File: src/rtl/pic_pkg.sv
// Shared definitions for the PIC acknowledge sequencer: handshake states,
// rotation/spurious constants and the one-hot to level encoder.
package pic_pkg;

  typedef enum logic [2:0] {
    IDLE  = 3'd0,
    REQ   = 3'd1,
    ACK1  = 3'd2,
    WAIT2 = 3'd3,
    ACK2  = 3'd4
  } pic_state_t;

  // Rotation pointer value meaning IR7 is lowest, so IR0 is highest priority.
  localparam logic [2:0] ROT_NONE       = 3'b111;
  // Level reported when the request vanishes before the first INTA.
  localparam logic [2:0] SPURIOUS_LEVEL = 3'd7;

  // Encode a one-hot request into its 3-bit level; all-zero encodes as 0.
  function automatic logic [2:0] encode_onehot(input logic [7:0] onehot);
    logic [2:0] idx;
    idx = '0;
    for (int i = 0; i < 8; i++) begin
      if (onehot[i]) idx = 3'(i);
    end
    return idx;
  endfunction

endpackage

File: src/rtl/isr_highest_finder.sv
// Finds the highest-priority in-service level under the current rotation.
// Priority starts just after the lowest-priority level and wraps around.
module isr_highest_finder
  import pic_pkg::*;
(
  input  logic [7:0] isr,
  input  logic [2:0] priority_rotate,
  output logic       found,
  output logic [2:0] level
);

  // Walk the eight levels from highest to lowest priority; first set bit wins.
  always_comb begin
    logic [2:0] idx;
    found = 1'b0;
    level = '0;
    idx   = '0;
    for (int k = 0; k < 8; k++) begin
      idx = priority_rotate + 3'd1 + 3'(k);
      if (!found && isr[idx]) begin
        found = 1'b1;
        level = idx;
      end
    end
  end

endmodule

File: src/rtl/interrupt_ack_controller.sv
// INT/INTA sequencer of the PIC. Raises INT for the resolver's winner, runs the
// two-pulse INTA handshake, owns the ISR and rotation pointer, executes EOIs.
// Optional automatic EOI on the second INTA rise: define PIC_AUTO_EOI_EN.
module interrupt_ack_controller
  import pic_pkg::*;
(
  input  logic       clk,
  input  logic       rst_n,
  input  logic [7:0] interrupt,
  input  logic       inta_n,
  input  logic [4:0] vector_base,
  input  logic       eoi_cmd,
  input  logic       eoi_specific,
  input  logic       eoi_rotate,
  input  logic [2:0] eoi_level,
  input  logic       auto_eoi,
  output logic       int_out,
  output logic [7:0] in_service_register,
  output logic [2:0] priority_rotate,
  output logic [7:0] clear_irr,
  output logic [7:0] vector_out,
  output logic       vector_valid
);

  pic_state_t state_q, state_d;
  logic       inta_q;
  logic [2:0] level_q, level_d;
  logic       spurious_q, spurious_d;
  logic [7:0] isr_q, isr_d;
  logic [2:0] rot_q, rot_d;
  logic [7:0] clr_q, clr_d;
  logic [7:0] set_mask, clr_mask;
  logic       inta_fall, inta_rise;
  logic       high_found;
  logic [2:0] high_level;

  assign inta_fall = inta_q & ~inta_n;
  assign inta_rise = ~inta_q & inta_n;

  isr_highest_finder u_finder (
    .isr             (isr_q),
    .priority_rotate (rot_q),
    .found           (high_found),
    .level           (high_level)
  );

  // Register the handshake state, INTA history, ISR, pointer and IRR clear pulse.
  always_ff @(posedge clk) begin
    if (!rst_n) begin
      state_q    <= IDLE;
      inta_q     <= 1'b1;
      level_q    <= '0;
      spurious_q <= 1'b0;
      isr_q      <= '0;
      rot_q      <= ROT_NONE;
      clr_q      <= '0;
    end else begin
      state_q    <= state_d;
      inta_q     <= inta_n;
      level_q    <= level_d;
      spurious_q <= spurious_d;
      isr_q      <= isr_d;
      rot_q      <= rot_d;
      clr_q      <= clr_d;
    end
  end

  // Next-state, ISR set/clear masks and rotation update; an INTA set beats an EOI clear.
  always_comb begin
    state_d    = state_q;
    level_d    = level_q;
    spurious_d = spurious_q;
    rot_d      = rot_q;
    clr_d      = '0;
    set_mask   = '0;
    clr_mask   = '0;

    case (state_q)
      IDLE: begin
        if (|interrupt) state_d = REQ;
      end
      REQ: begin
        if (inta_fall) begin
          state_d = ACK1;
          if (|interrupt) begin
            level_d    = encode_onehot(interrupt);
            spurious_d = 1'b0;
            set_mask   = 8'b1 << encode_onehot(interrupt);
            clr_d      = 8'b1 << encode_onehot(interrupt);
          end else begin
            level_d    = SPURIOUS_LEVEL;
            spurious_d = 1'b1;
          end
        end
      end
      ACK1: begin
        if (inta_rise) state_d = WAIT2;
      end
      WAIT2: begin
        if (inta_fall) state_d = ACK2;
      end
      ACK2: begin
        if (inta_rise) begin
          state_d = IDLE;
`ifdef PIC_AUTO_EOI_EN
          if (auto_eoi && !spurious_q) clr_mask = 8'b1 << level_q;
`endif
        end
      end
      default: state_d = IDLE;
    endcase

    if (eoi_cmd) begin
      if (eoi_specific) begin
        clr_mask = clr_mask | (8'b1 << eoi_level);
        if (eoi_rotate) rot_d = eoi_level;
      end else if (high_found) begin
        clr_mask = clr_mask | (8'b1 << high_level);
        if (eoi_rotate) rot_d = high_level;
      end
    end

    isr_d = (isr_q & ~clr_mask) | set_mask;
  end

`ifndef PIC_AUTO_EOI_EN
  logic unused_auto_eoi;
  assign unused_auto_eoi = auto_eoi ^ spurious_q;
`endif

  assign int_out             = (state_q == REQ);
  assign vector_valid        = (state_q == ACK2);
  assign vector_out          = vector_valid ? {vector_base, level_q} : 8'h00;
  assign in_service_register = isr_q;
  assign priority_rotate     = rot_q;
  assign clear_irr           = clr_q;

endmodule

File: config.mk
export PLATFORM = ihp-sg13g2
export DESIGN_NAME = interrupt_ack_controller
export DESIGN_NICKNAME = d
export VERILOG_FILES = /design/src/rtl/pic_pkg.sv /design/src/rtl/isr_highest_finder.sv /design/src/rtl/interrupt_ack_controller.sv
export SDC_FILE = /design/constraint.sdc
export NUM_CORES = 1
export LEC_CHECK = 0
export BUFFER_PORTS_ARGS = -buffer_cell sg13g2_buf_2
export CAP_MARGIN = 10
export CORE_AREA = 24 24 123 126
export DETAILED_ROUTE_END_ITERATION = 10
export DIE_AREA = 0 0 147 150
export MAX_ROUTING_LAYER = Metal4
export PLACE_DENSITY = 0.81
export RECOVER_POWER = 50
export SLEW_MARGIN = 20
export SYNTH_ARGS = -nofsm -noshare
export SYNTH_HDL_FRONTEND = slang
export SYNTH_SLANG_ARGS = --single-unit
File: constraint.sdc
create_clock -name clk -period 2.4 [get_ports clk]
set_input_delay 0.48 -clock clk [delete_from_list [all_inputs] [get_ports clk]]
set_output_delay 0.48 -clock clk [all_outputs]
set_load 0.01 [all_outputs]
Yosys cells after proc, flatten, opt, wreduce, memory -nomap -nowiden
Cells that the tools add are included. W data, S select, Z words.

Flip-flop bits (word level): 26. Bits in latches: 0. Bits in writable memories: 0. ROM bits: 0. Input bits: 23. Output and inout port bits: 29. Logic and storage cells: 121. Memories kept: 0.

$add $sub $neg: 8. $mul: 0. Div/mod/pow operators: 0. $lt $le $gt $ge: 8. Equality and inequality tests: 9. Shift operators: 3. Multiplexer cells: 60. Bitwise logic cells: 7. Reductions and logical operators: 20.

Operators by type and width (count): $mux W3 (27); $mux W8 (7); $lt A3 B4 Y1 const B (8); $bmux W1 S3 (8); $shl A1 B3 Y8 const A (3); $mux W1 (17); $pmux W3 S5 (1); $add A3 B3 Y3 const B (4); $and A8 B8 Y8 (1); $not A8 Y8 (1); $or A8 B8 Y8 (1); $reduce_or A8 Y1 (1); $logic_and A1 B1 Y1 (7); $logic_not A1 Y1 (7); $add A3 B1 Y3 const B (2); $add A3 B2 Y3 const B (2); $eq A3 B2 Y1 const B (2); $ne A2 B2 Y1 const B (3); $reduce_and A5 Y1 (1); $ne A2 B1 Y1 const B (2); $eq A3 B1 Y1 const B (1); $eq A3 B3 Y1 const B (1); $logic_not A3 Y1 (1); $reduce_and A3 Y1 (1); other kinds (4) (6).

Logic depth before layout (Yosys ltp)
Gate-level depths: netlist of the first run.

Depth in word-level cells: 32. Depth in mapped cells: 11. Mapped depth without buffers: 8.

By module
A second synthesis of the first run with hierarchy kept.

Cell total of the unflattened synthesis: 283. Area total of the unflattened synthesis: 4149.4 um^2.

By module, submodules not included: interrupt_ack_controller (instances 1, cells an instance 165, area each 2556.5 um^2, seq. area each 1273.7 um^2); isr_highest_finder (instances 1, cells an instance 118, area each 1593.0 um^2, seq. area each 0.0 um^2).

Least setup slack after synthesis of the first run
No wires, ideal clock.

Path kind: register -> register. Start: register rot_q[1], in the netlist priority_rotate[1]. End: register isr_q[6], in the netlist in_service_register[6]. Setup time: 122 ps. Arrival: 1576 ps. Required time: 2278 ps. Slack: 702 ps. Stages on the path, launching flop included: 11. Buffers on the path: 2. Clock period less this slack: 1698 ps. Cell sequence: dfrbpq_1 buf_16 buf_16 mux4_1 mux2_2 nor3_1 a221oi_1 or2_2 a22oi_1 and4_1 o21ai_1.

Word-level cells in the longest chain between the ends: 32. Elaborated cells between the ends (all ways): 61. Classes of those cells: add/sub: 8; shift: 1; mux: 35; bitwise: 3; reduce/logical: 14.

Ends and longest elaborated chain: start, declared (RTL line interrupt_ack_controller.sv:30) `logic [2:0] rot_q, rot_d;`; start signal, assigned (RTL line interrupt_ack_controller.sv:63) `rot_q <= rot_d;`; $add A3 B1 Y3 * (RTL line isr_highest_finder.sv:19) `idx = priority_rotate + 3'd1 + 3'(k);`; branches (longest 25 deep; another with $add A3 B1 Y3); $mux W8 * (RTL line interrupt_ack_controller.sv:117) `end else if (high_found) begin`; $mux W8 * (RTL line interrupt_ack_controller.sv:114) `if (eoi_specific) begin`; $mux W8 * (RTL line interrupt_ack_controller.sv:113) `if (eoi_cmd) begin`; $not A8 Y8 * (RTL line interrupt_ack_controller.sv:123) `isr_d = (isr_q & ~clr_mask) | set_mask;`; $and A8 B8 Y8 * (RTL line interrupt_ack_controller.sv:123); $or A8 B8 Y8 * (RTL line interrupt_ack_controller.sv:123); end signal, assigned (RTL line interrupt_ack_controller.sv:62) `isr_q <= isr_d;`; end, declared (RTL line interrupt_ack_controller.sv:29) `logic [7:0] isr_q, isr_d;`.

Every way passes the cells marked *. The select of a mux whose other input is x is not followed. A chain may end at the register's enable or synchronous reset.

Final worst setup path of the first run
Start: register rot_q[1], in the netlist priority_rotate[1]. End: register isr_q[2], in the netlist in_service_register[2].

Same word-level chain as after synthesis.

==> results of run 1 <==
per-layer routing:
layer   vias up  track usage (%)  share of wire, %
Metal1     1365                -                 -
Metal2     1246            17.59                50
Metal3      158            9.968                43
Metal4        0          0.08516               7.2
Metal5        -                -                 0
cells in the mapped netlist, types with 3 or more instances:
library cell / count / area, um2
nand2b_1: 7 / 63.50
mux4_1: 12 / 457.2
nor3_1: 13 / 117.9
a21o_1: 8 / 101.6
nand2_1: 22 / 159.7
or2_1: 4 / 36.29
o21ai_1: 24 / 217.7
mux2_1: 4 / 72.58
a21oi_1: 16 / 145.2
and2_1: 24 / 217.7
a22oi_1: 9 / 97.64
nand3_1: 23 / 208.7
inv_1: 16 / 87.09
nor2_1: 29 / 210.5
buf_8: 8 / 188.7
and4_1: 5 / 72.58
buf_4: 7 / 101.6
nor2b_1: 7 / 63.50
and3_1: 7 / 88.91
nor4_1: 7 / 76.20
a221oi_1: 16 / 232.2
buf_16: 3 / 136.1
buf_1: 3 / 21.77
dfrbpq_1: 26 / 1274
sequential cells by signal (all words and copies together), names as in the netlist:
register and count:
level_q 3, inta_q 1, priority_rotate 3, in_service_register 8
state_q 3, clear_irr 8
power breakdown:
part | switching [mW] | internal [mW]
combinational | 0.258 | 0.205
clock | 0.0969 | 0.0797
sequential | 0.0258 | 0.607
total | 0.380 | 0.892
worst max-delay path by stage:
stage                               startpoint                                 to  slack, ns  cells after the start
2_1_floorplan  priority_rotate[1]$_SDFFE_PN1P_  in_service_register[6]$_SDFF_PN0_       0.70                     10
3_3_place_gp   priority_rotate[1]$_SDFFE_PN1P_  in_service_register[3]$_SDFF_PN0_       0.35                     10
3_5_place_dp   priority_rotate[1]$_SDFFE_PN1P_  in_service_register[3]$_SDFF_PN0_       0.28                     10
4_1_cts        priority_rotate[1]$_SDFFE_PN1P_  in_service_register[1]$_SDFF_PN0_       0.27                     10
5_1_grt        priority_rotate[1]$_SDFFE_PN1P_  in_service_register[1]$_SDFF_PN0_       0.07                     10
6_report       priority_rotate[1]$_SDFFE_PN1P_  in_service_register[2]$_SDFF_PN0_       0.23                     10
through the flow:
step	hold slack, ns	total power [mW]	instance area, um2	util (%)
3_3_place_gp	0.3207	1.080	5155	53.04
5_1_grt	0.3677	1.338	5200	53.51
3_5_place_dp	0.3227	1.094	5155	53.04
6_report	0.3379	1.273	5200	53.51
4_1_cts	0.3397	1.272	5238	53.90
2_1_floorplan	0.3039	1.020	4924	-
cells by family (layout without fill, tap and decap cells):
family	Yosys count	after routing	share of synthesized area, %
and+or+nand+nor	163	163	31.87
AOI/OAI and AO/OA	74	74	17.06
buffers and inverters	38	102	11.44
DFF	26	26	26.86
muxes	18	18	12.01
xor gates and xnor gates	2	2	0.6121
other	1	26	0.1530
area by class of cell:
class,count,share of cell area [%]
Sequential cell,26,24.49
Multi-Input combinational cell,257,56.14
Tie cell,26,3.629
Inverter,17,1.814
Timing Repair Buffer,78,12.32
Clock buffer,5,1.396
Clock inverter,2,0.2094
worst min-delay path, cell delays in order, from the launching register on:
cell,delay (ns)
dfrbpq_1,0.19
o21ai_1,0.09
a21oi_1,0.03
==> metrics, run 1 <==
most frequent standard cell in the layout excluding fill and tap cells=buf_1; Synth Register Bits=26; main flop type after synthesis=dfrbpq_1; RSZ-0062 raised after global routing=no; Cell Pwr Density=approximately 240 nW/um2; final setup margin=~0.23 ns; LEAKAGE=a little over 300 nW; Final nets=roughly 430; routed wire length=between 10000 and 15000 um; P&R area growth vs syn=9.640%; Port Buffers=50; DR vias=2769; Final Max Tran Viols=0; post_cts resized=0; initial antenna violation count=0; tap cells=0; crit-path max cell delay=a little under 0.3 ns; worst skew pair latency=approximately 0.20 ns; HPWL after DPL=a little over 9000 um; Num CTS Buffers=5; worst path required time=2.47 ns; synthesized area=about 4700 um2; Setup TNS=0 ns; Multi-input gate area=around 2900 um2; Worst R2R Setup Slack=roughly 0.23 ns; Hold Path Stages=2; outcome=finished, final reports clean; DR pass1 iterations=5; Root Driver=buf_4; CTS clock-pin slew for the worst setup and hold paths=around 0.050 ns; biggest fanout along the worst timing path=8; share of cells above drive strength 1=12.41%; R2R Path End=in_service_register[2]$_SDFF_PN0_; max-fanout violation count=0; die span in x=between 100 and 150 um; Die ar.=approximately 22000 um2; Avg Inst Size Synth=between 10 and 15 um2; vias in the first global route=2637; Tmin final=between 2 and 2.5 ns; period utilization=around nine tenths; yosys warns=1; slew margin rel.=87.36%; slowest CP cell=mux4_1; Ports=between 50 and 60; Via-to-Cell Ratio=around 6.7; GP Congestion=~0.66; kind of critical path=flop to flop; H-Tree Depth=2; global route overflow=0; Placed Cells=~400; GRT Util Overall=a little under a tenth; first-pass GRT wire length=between 15000 and 20000 um; worst flop-to-flop path startpoint=priority_rotate[1]$_SDFFE_PN1P_; Initial DRC Count=219; Fmax achieved=around 460 MHz; VDD IR max=0.002951 V; CP startpoint kind=flop; Metal4 WL post-DR=795 um; diodes inserted=0; Post-Place Worst Slack=0.2841 ns; FP Rows=26; worst hold path type=flop to flop; hold-fix buffers at CTS=0; # setup viols final=0; largest net degree at the start of global routing=9; wire length on Metal3=4724 um; CTS tree=built; sequential share of the synthesized area=between 20% and 30%; DRC violations left=0; Worst-Margin Slew=about 0.32 ns; R2R cell count=10; DR WL/cell=around 27 um; Worst Skew=around 0.0092 ns; initial core utilization=between 40% and 50%; Critical Path Sink Type=flop; Crit path buffers/inverters=2; register area=roughly 1300 um2; Final Hold Viols=0; max cap viols=0; Cell Chain, Critical Path=buf_8, buf_2, mux4_1, or2_1, a221oi_1, a22oi_1, and3_1, a21o_1, nor4_1, o21ai_1; Filler Cell Count=about 580; Distinct cells, synth=41; die span in y=150 um; Endpoint, Worst Hold=level_q[0]$_SDFFE_PN0P_; clk buf depth=2; CORE AREA=9718 um2; hold_sp=level_q[0]$_SDFFE_PN0P_; cell family with most CP delay=compound AO/OA/AOI/OAI gates; Syn Inst Count=~320; Worst EP arrival=between 2 and 2.5 ns; non-filler cells in the finished layout=~410; # Post-CTS Setup Buffers=0; WL Metal2=around 5500 um; Clock Sinks=26; Antenna Nets Post-Route=0; most frequent cells in the layout=buf_1 (45), buf_2 (32), nor2_1 (29)
Power figures use the tool's default switching activity.
==> run 2, diff against run 1 <==
Settings changed: CELL_PAD_IN_SITES_DETAIL_PLACEMENT from default to 2, CELL_PAD_IN_SITES_GLOBAL_PLACEMENT from default to 2, CORE_AREA 24 24 123 126 to 24 24 139 142, DIE_AREA 0 0 147 150 to 0 0 163 166, PLACE_DENSITY 0.81 to 0.9.
==> metrics, run 2 (synthesis gave the netlist of run 1 again) <==
outcome=finished, final reports clean; Worst-Margin Slew=0.3588 ns (+0.04181 ns); tap cells=0 (unchanged); period utilization=91.74% (+1.4 points); Worst Skew=0.006153 ns (-0.003042 ns); # setup viols final=0 (unchanged); Metal4 WL post-DR=301 um (-62%); slew margin rel.=85.69% (-1.7 points); wire length on Metal3=5648 um (+20%); initial antenna violation count=0 (unchanged); Num CTS Buffers=5 (unchanged); FP Rows=30 (+15%); Filler Cell Count=956 (+65%); die span in x=163 um (+11%); post-layout util=40.15% (-13 points); max-fanout violation count=0 (unchanged); Cell Pwr Density=246.8 nW/um2 (+0.82%); Die ar.=27060 um2 (+23%); worst path required time=2.47 ns (about the same); DR pass1 iterations=4 (-1); clk buf depth=2 (unchanged); DR WL/cell=31.58 um (+18%); initial core utilization=36.46% (-12 points); vias in the first global route=2957 (+12%); most frequent cells in the layout=buf_1 (47), buf_2 (33), nor2_1 (29); post_cts resized=0 (unchanged); share of cells above drive strength 1=12.56% (+0.15 points); largest net degree at the start of global routing=9 (unchanged); max cap viols=0 (unchanged); register area=1274 um2 (unchanged); Multi-input gate area=2919 um2 (unchanged); diodes inserted=0 (unchanged); PnR Total Power=1.289 mW (+1.3%); HPWL after DPL=10870 um (+20%); VDD IR max=0.002677 V (-9.3%); Port Buffers=50 (unchanged); P&R area growth vs syn=10.14%; CP startpoint kind=flop; Worst EP arrival=2.27 ns (+0.04 ns); CTS clock-pin slew for the worst setup and hold paths=0.05 ns (about the same); kind of critical path=flop to flop; RSZ-0062 raised after global routing=no; DRC violations left=0 (unchanged); GP Congestion=0.6611 (-0.44%); Clock Sinks=26 (unchanged); die span in y=166 um (+11%); Post-Place Worst Slack=0.2442 ns (-0.03981 ns); Final nets=437 (+0.69%); GRT Util Overall=9.129% (-0.16 points); Final Max Tran Viols=0 (unchanged); Ports=52 (unchanged); most frequent standard cell in the layout excluding fill and tap cells=buf_1; worst hold path type=flop to flop; # Post-CTS Setup Buffers=0 (unchanged); Final Hold Viols=0 (unchanged); LEAKAGE=487.7 nW (+61%); global route overflow=0 (unchanged); WL Metal2=7125 um (+30%); Root Driver=buf_4; Initial DRC Count=202 (-7.8%); routed wire length=13070 um (+19%); final setup margin=0.1982 ns (-0.03341 ns); Via-to-Cell Ratio=6.546 (-2.8%); Tmin final=2.202 ns (+0.03341 ns); first-pass GRT wire length=20760 um (+22%); CORE AREA=13010 um2 (+34%); Critical Path Sink Type=flop; DR vias=2710 (-2.1%); Setup TNS=0 ns (unchanged); Antenna Nets Post-Route=0 (unchanged); Max Used Layer=Metal4; worst skew pair latency=0.20 ns (about the same); Fmax achieved=454.2 MHz (-1.5%); H-Tree Depth=2 (unchanged); CTS tree=built; biggest fanout along the worst timing path=8 (unchanged); hold-fix buffers at CTS=0 (unchanged)
-- run 2: worst paths after layout --
kind | start | end | slack, ns | cells past startpoint
min | level_q[1]$_SDFFE_PN0P_ | level_q[1]$_SDFFE_PN0P_ | 0.34 | 2
max | priority_rotate[0]$_SDFFE_PN1P_ | in_service_register[1]$_SDFF_PN0_ | 0.20 | 11
max reg2reg | priority_rotate[0]$_SDFFE_PN1P_ | in_service_register[1]$_SDFF_PN0_ | 0.20 | 11
min reg2reg | level_q[1]$_SDFFE_PN0P_ | level_q[1]$_SDFFE_PN0P_ | 0.34 | 2
-- run 2: power by group --
part / total, mW / switching (mW) / internal [mW]
clock: 0.178 / 0.0983 / 0.0797
combinational: 0.482 / 0.276 / 0.207
sequential: 0.628 / 0.0211 / 0.607
total: 1.29 / 0.395 / 0.894
-- run 2: per-layer routing --
layer / up-vias / track usage [%]
Metal1: 1370 / -
Metal2: 1298 / 17.20
Metal3: 42 / 9.840
Metal4: 0 / 0.1632
Metal5: - / -
-- run 2: metrics by stage --
stage	instance area (um2)	hold WS, ns	cells
after floorplan	4924	0.3039	347
after global placement	5176	0.3194	407
after detailed placement	5176	0.3274	407
after CTS	5260	0.3439	414
after global routing	5224	0.3869	414
final	5224	0.3411	414
-- run 2: layout make-up --
class,instances,share of cell area [%]
Clock buffer,5,1.389
Clock inverter,2,0.2084
Inverter,17,1.806
Multi-Input combinational cell,257,55.89
Sequential cell,26,24.38
Tie cell,26,3.612
Timing Repair Buffer,81,12.71
-- run 2: worst max-delay path, stage by stage (launching register included) --
cell and delay (ns):
dfrbpq_1 0.20, buf_2 0.18, buf_1 0.15, inv_2 0.11, buf_1 0.14, mux2_1 0.16, nor3_2 0.21, a221oi_1 0.23
or2_2 0.21, a22oi_1 0.22, a221oi_1 0.15, o21ai_1 0.12
==> run 3, diff against run 2 <==
--- a/config.mk
+++ b/config.mk
@@ -17,2 +17,3 @@
 export RECOVER_POWER = 50
+export REMOVE_ABC_BUFFERS = 1
 export SLEW_MARGIN = 20
==> constraint.sdc (replaced) <==
create_clock -name clk -period 2.4 [get_ports clk]
set_input_delay 0 -clock clk [delete_from_list [all_inputs] [get_ports clk]]
set_output_delay 0 -clock clk [all_outputs]
set_load 0.01 [all_outputs]
==> metrics, run 3 (synthesis gave the netlist of run 1 again) <==
outcome=finished, final reports clean; routed wire length=13090 um (+0.15%); # setup viols final=0 (unchanged); Worst EP arrival=2.29 ns (+0.02 ns); H-Tree Depth=2 (unchanged); Placed Cells=406 (-0.25%); Via-to-Cell Ratio=6.569 (+0.36%); DR vias=2746 (+1.3%); Critical Path Sink Type=flop; Cell Pwr Density=246.2 nW/um2 (-0.21%); GP Congestion=0.7003 (+5.9%); Root Driver=buf_4; Post-Place Worst Slack=0.2304 ns (-0.01382 ns); diodes inserted=0 (unchanged); post_cts resized=0 (unchanged); P&R area growth vs syn=11.55%; CTS clock-pin slew for the worst setup and hold paths=0.05 ns (about the same); share of cells above drive strength 1=11.48% (-1.1 points); DP Area=5167 um2 (-0.18%); Num CTS Buffers=5 (unchanged); PnR Total Power=1.303 mW (+1.1%); max cap viols=0 (unchanged); vias in the first global route=2914 (-1.5%); clk buf depth=2 (unchanged); Ports=52 (unchanged); RSZ-0062 raised after global routing=no; register area=1274 um2 (unchanged); most frequent cells in the layout=buf_1 (50), nor2_1 (29), buf_2 (29); slew margin rel.=84.14% (-1.5 points); CORE AREA=13010 um2 (unchanged); global route overflow=0 (unchanged); first-pass GRT wire length=20840 um (+0.39%); initial core utilization=36.46% (unchanged); Die ar.=27060 um2 (unchanged); Worst-Margin Slew=0.3976 ns (+0.03881 ns); worst hold path type=input pin to flop; DRC violations left=0 (unchanged); Initial DRC Count=148 (-27%); largest net degree at the start of global routing=9 (unchanged); non-filler cells in the finished layout=418 (+0.97%); worst path required time=2.47 ns (about the same); HPWL after DPL=11020 um (+1.4%); GRT Util Overall=9.164% (+0.035 points); Port Buffers=50 (unchanged); final setup margin=0.1822 ns (-0.01600 ns); Final Max Tran Viols=0 (unchanged); max-fanout violation count=0 (unchanged); die span in x=163 um (unchanged); VDD IR max=0.003133 V (+17%); Fmax achieved=450.9 MHz (-0.72%); worst hold slack=0.05456 ns (-0.2865 ns); Worst R2R Setup Slack=0.18 ns (-0.02 ns); post-layout util=40.67% (+0.52 points); Filler Cell Count=926 (-3.1%); DR pass1 iterations=4 (unchanged); Final Hold Viols=0 (unchanged); Final nets=441 (+0.92%); tap cells=0 (unchanged); CP startpoint kind=flop; Finished Cell Area=5291 um2 (+1.3%); DR WL/cell=31.32 um (-0.81%); Worst Skew=0.007227 ns (+0.001074 ns); FP Rows=30 (unchanged); die span in y=166 um (unchanged); CTS tree=built; period utilization=92.41% (+0.67 points); initial antenna violation count=0 (unchanged); kind of critical path=flop to flop; worst skew pair latency=0.20 ns (about the same); Antenna Nets Post-Route=0 (unchanged); Multi-input gate area=2919 um2 (unchanged); Clock Sinks=26 (unchanged); biggest fanout along the worst timing path=7 (-1); LEAKAGE=488.5 nW (+0.16%); most frequent standard cell in the layout excluding fill and tap cells=buf_1; Tmin final=2.218 ns (+0.01600 ns); Setup TNS=0 ns (unchanged)
run 3: worst paths after layout:
path	start	endpoint	cells past startpoint
max reg2reg	priority_rotate[1]$_SDFFE_PN1P_	in_service_register[3]$_SDFF_PN0_	9
max	priority_rotate[1]$_SDFFE_PN1P_	in_service_register[3]$_SDFF_PN0_	9
min reg2reg	level_q[1]$_SDFFE_PN0P_	level_q[1]$_SDFFE_PN0P_	2
min	interrupt[5]	clear_irr[5]$_SDFF_PN0_	3
run 3: critical path: stages (launching register included):
cell and delay (ns):
dfrbpq_1 0.33, buf_1 0.24, mux4_1 0.29, mux2_1 0.14
nor3_2 0.16, a221oi_1 0.20, or2_2 0.21, a21o_1 0.15
nor4_1 0.24, o21ai_1 0.12
run 3: report_power, final:
| group | switching (mW) | internal (mW) |
|---|---|---|
| Sequential | 0.0233 | 0.607 |
| Clock | 0.101 | 0.0798 |
| Combinational | 0.282 | 0.209 |
| Total | 0.406 | 0.896 |
run 3: timing repair:
action,in CTS,in global routing
setup buffers,0,0
hold buffers,5,0
hold endpoints to repair,4,0
run 3: area by class of cell:
type	count	share of cell area, %
multi-input combinational	257	55.18
inverter	17	1.783
tie	26	3.567
sequential	26	24.07
timing repair buffer	85	13.82
clock buffer	5	1.372
clock inverter	2	0.2058
run 3: routing by layer:
layer / vias to the layer above / wire [um] / global-route usage, %
Metal3: 60 / 5652 / 10.19
Metal1: 1379 / - / -
Metal2: 1307 / 7134 / 16.97
Metal5: - / 0 / -
Metal4: 0 / 306 / 0.06527
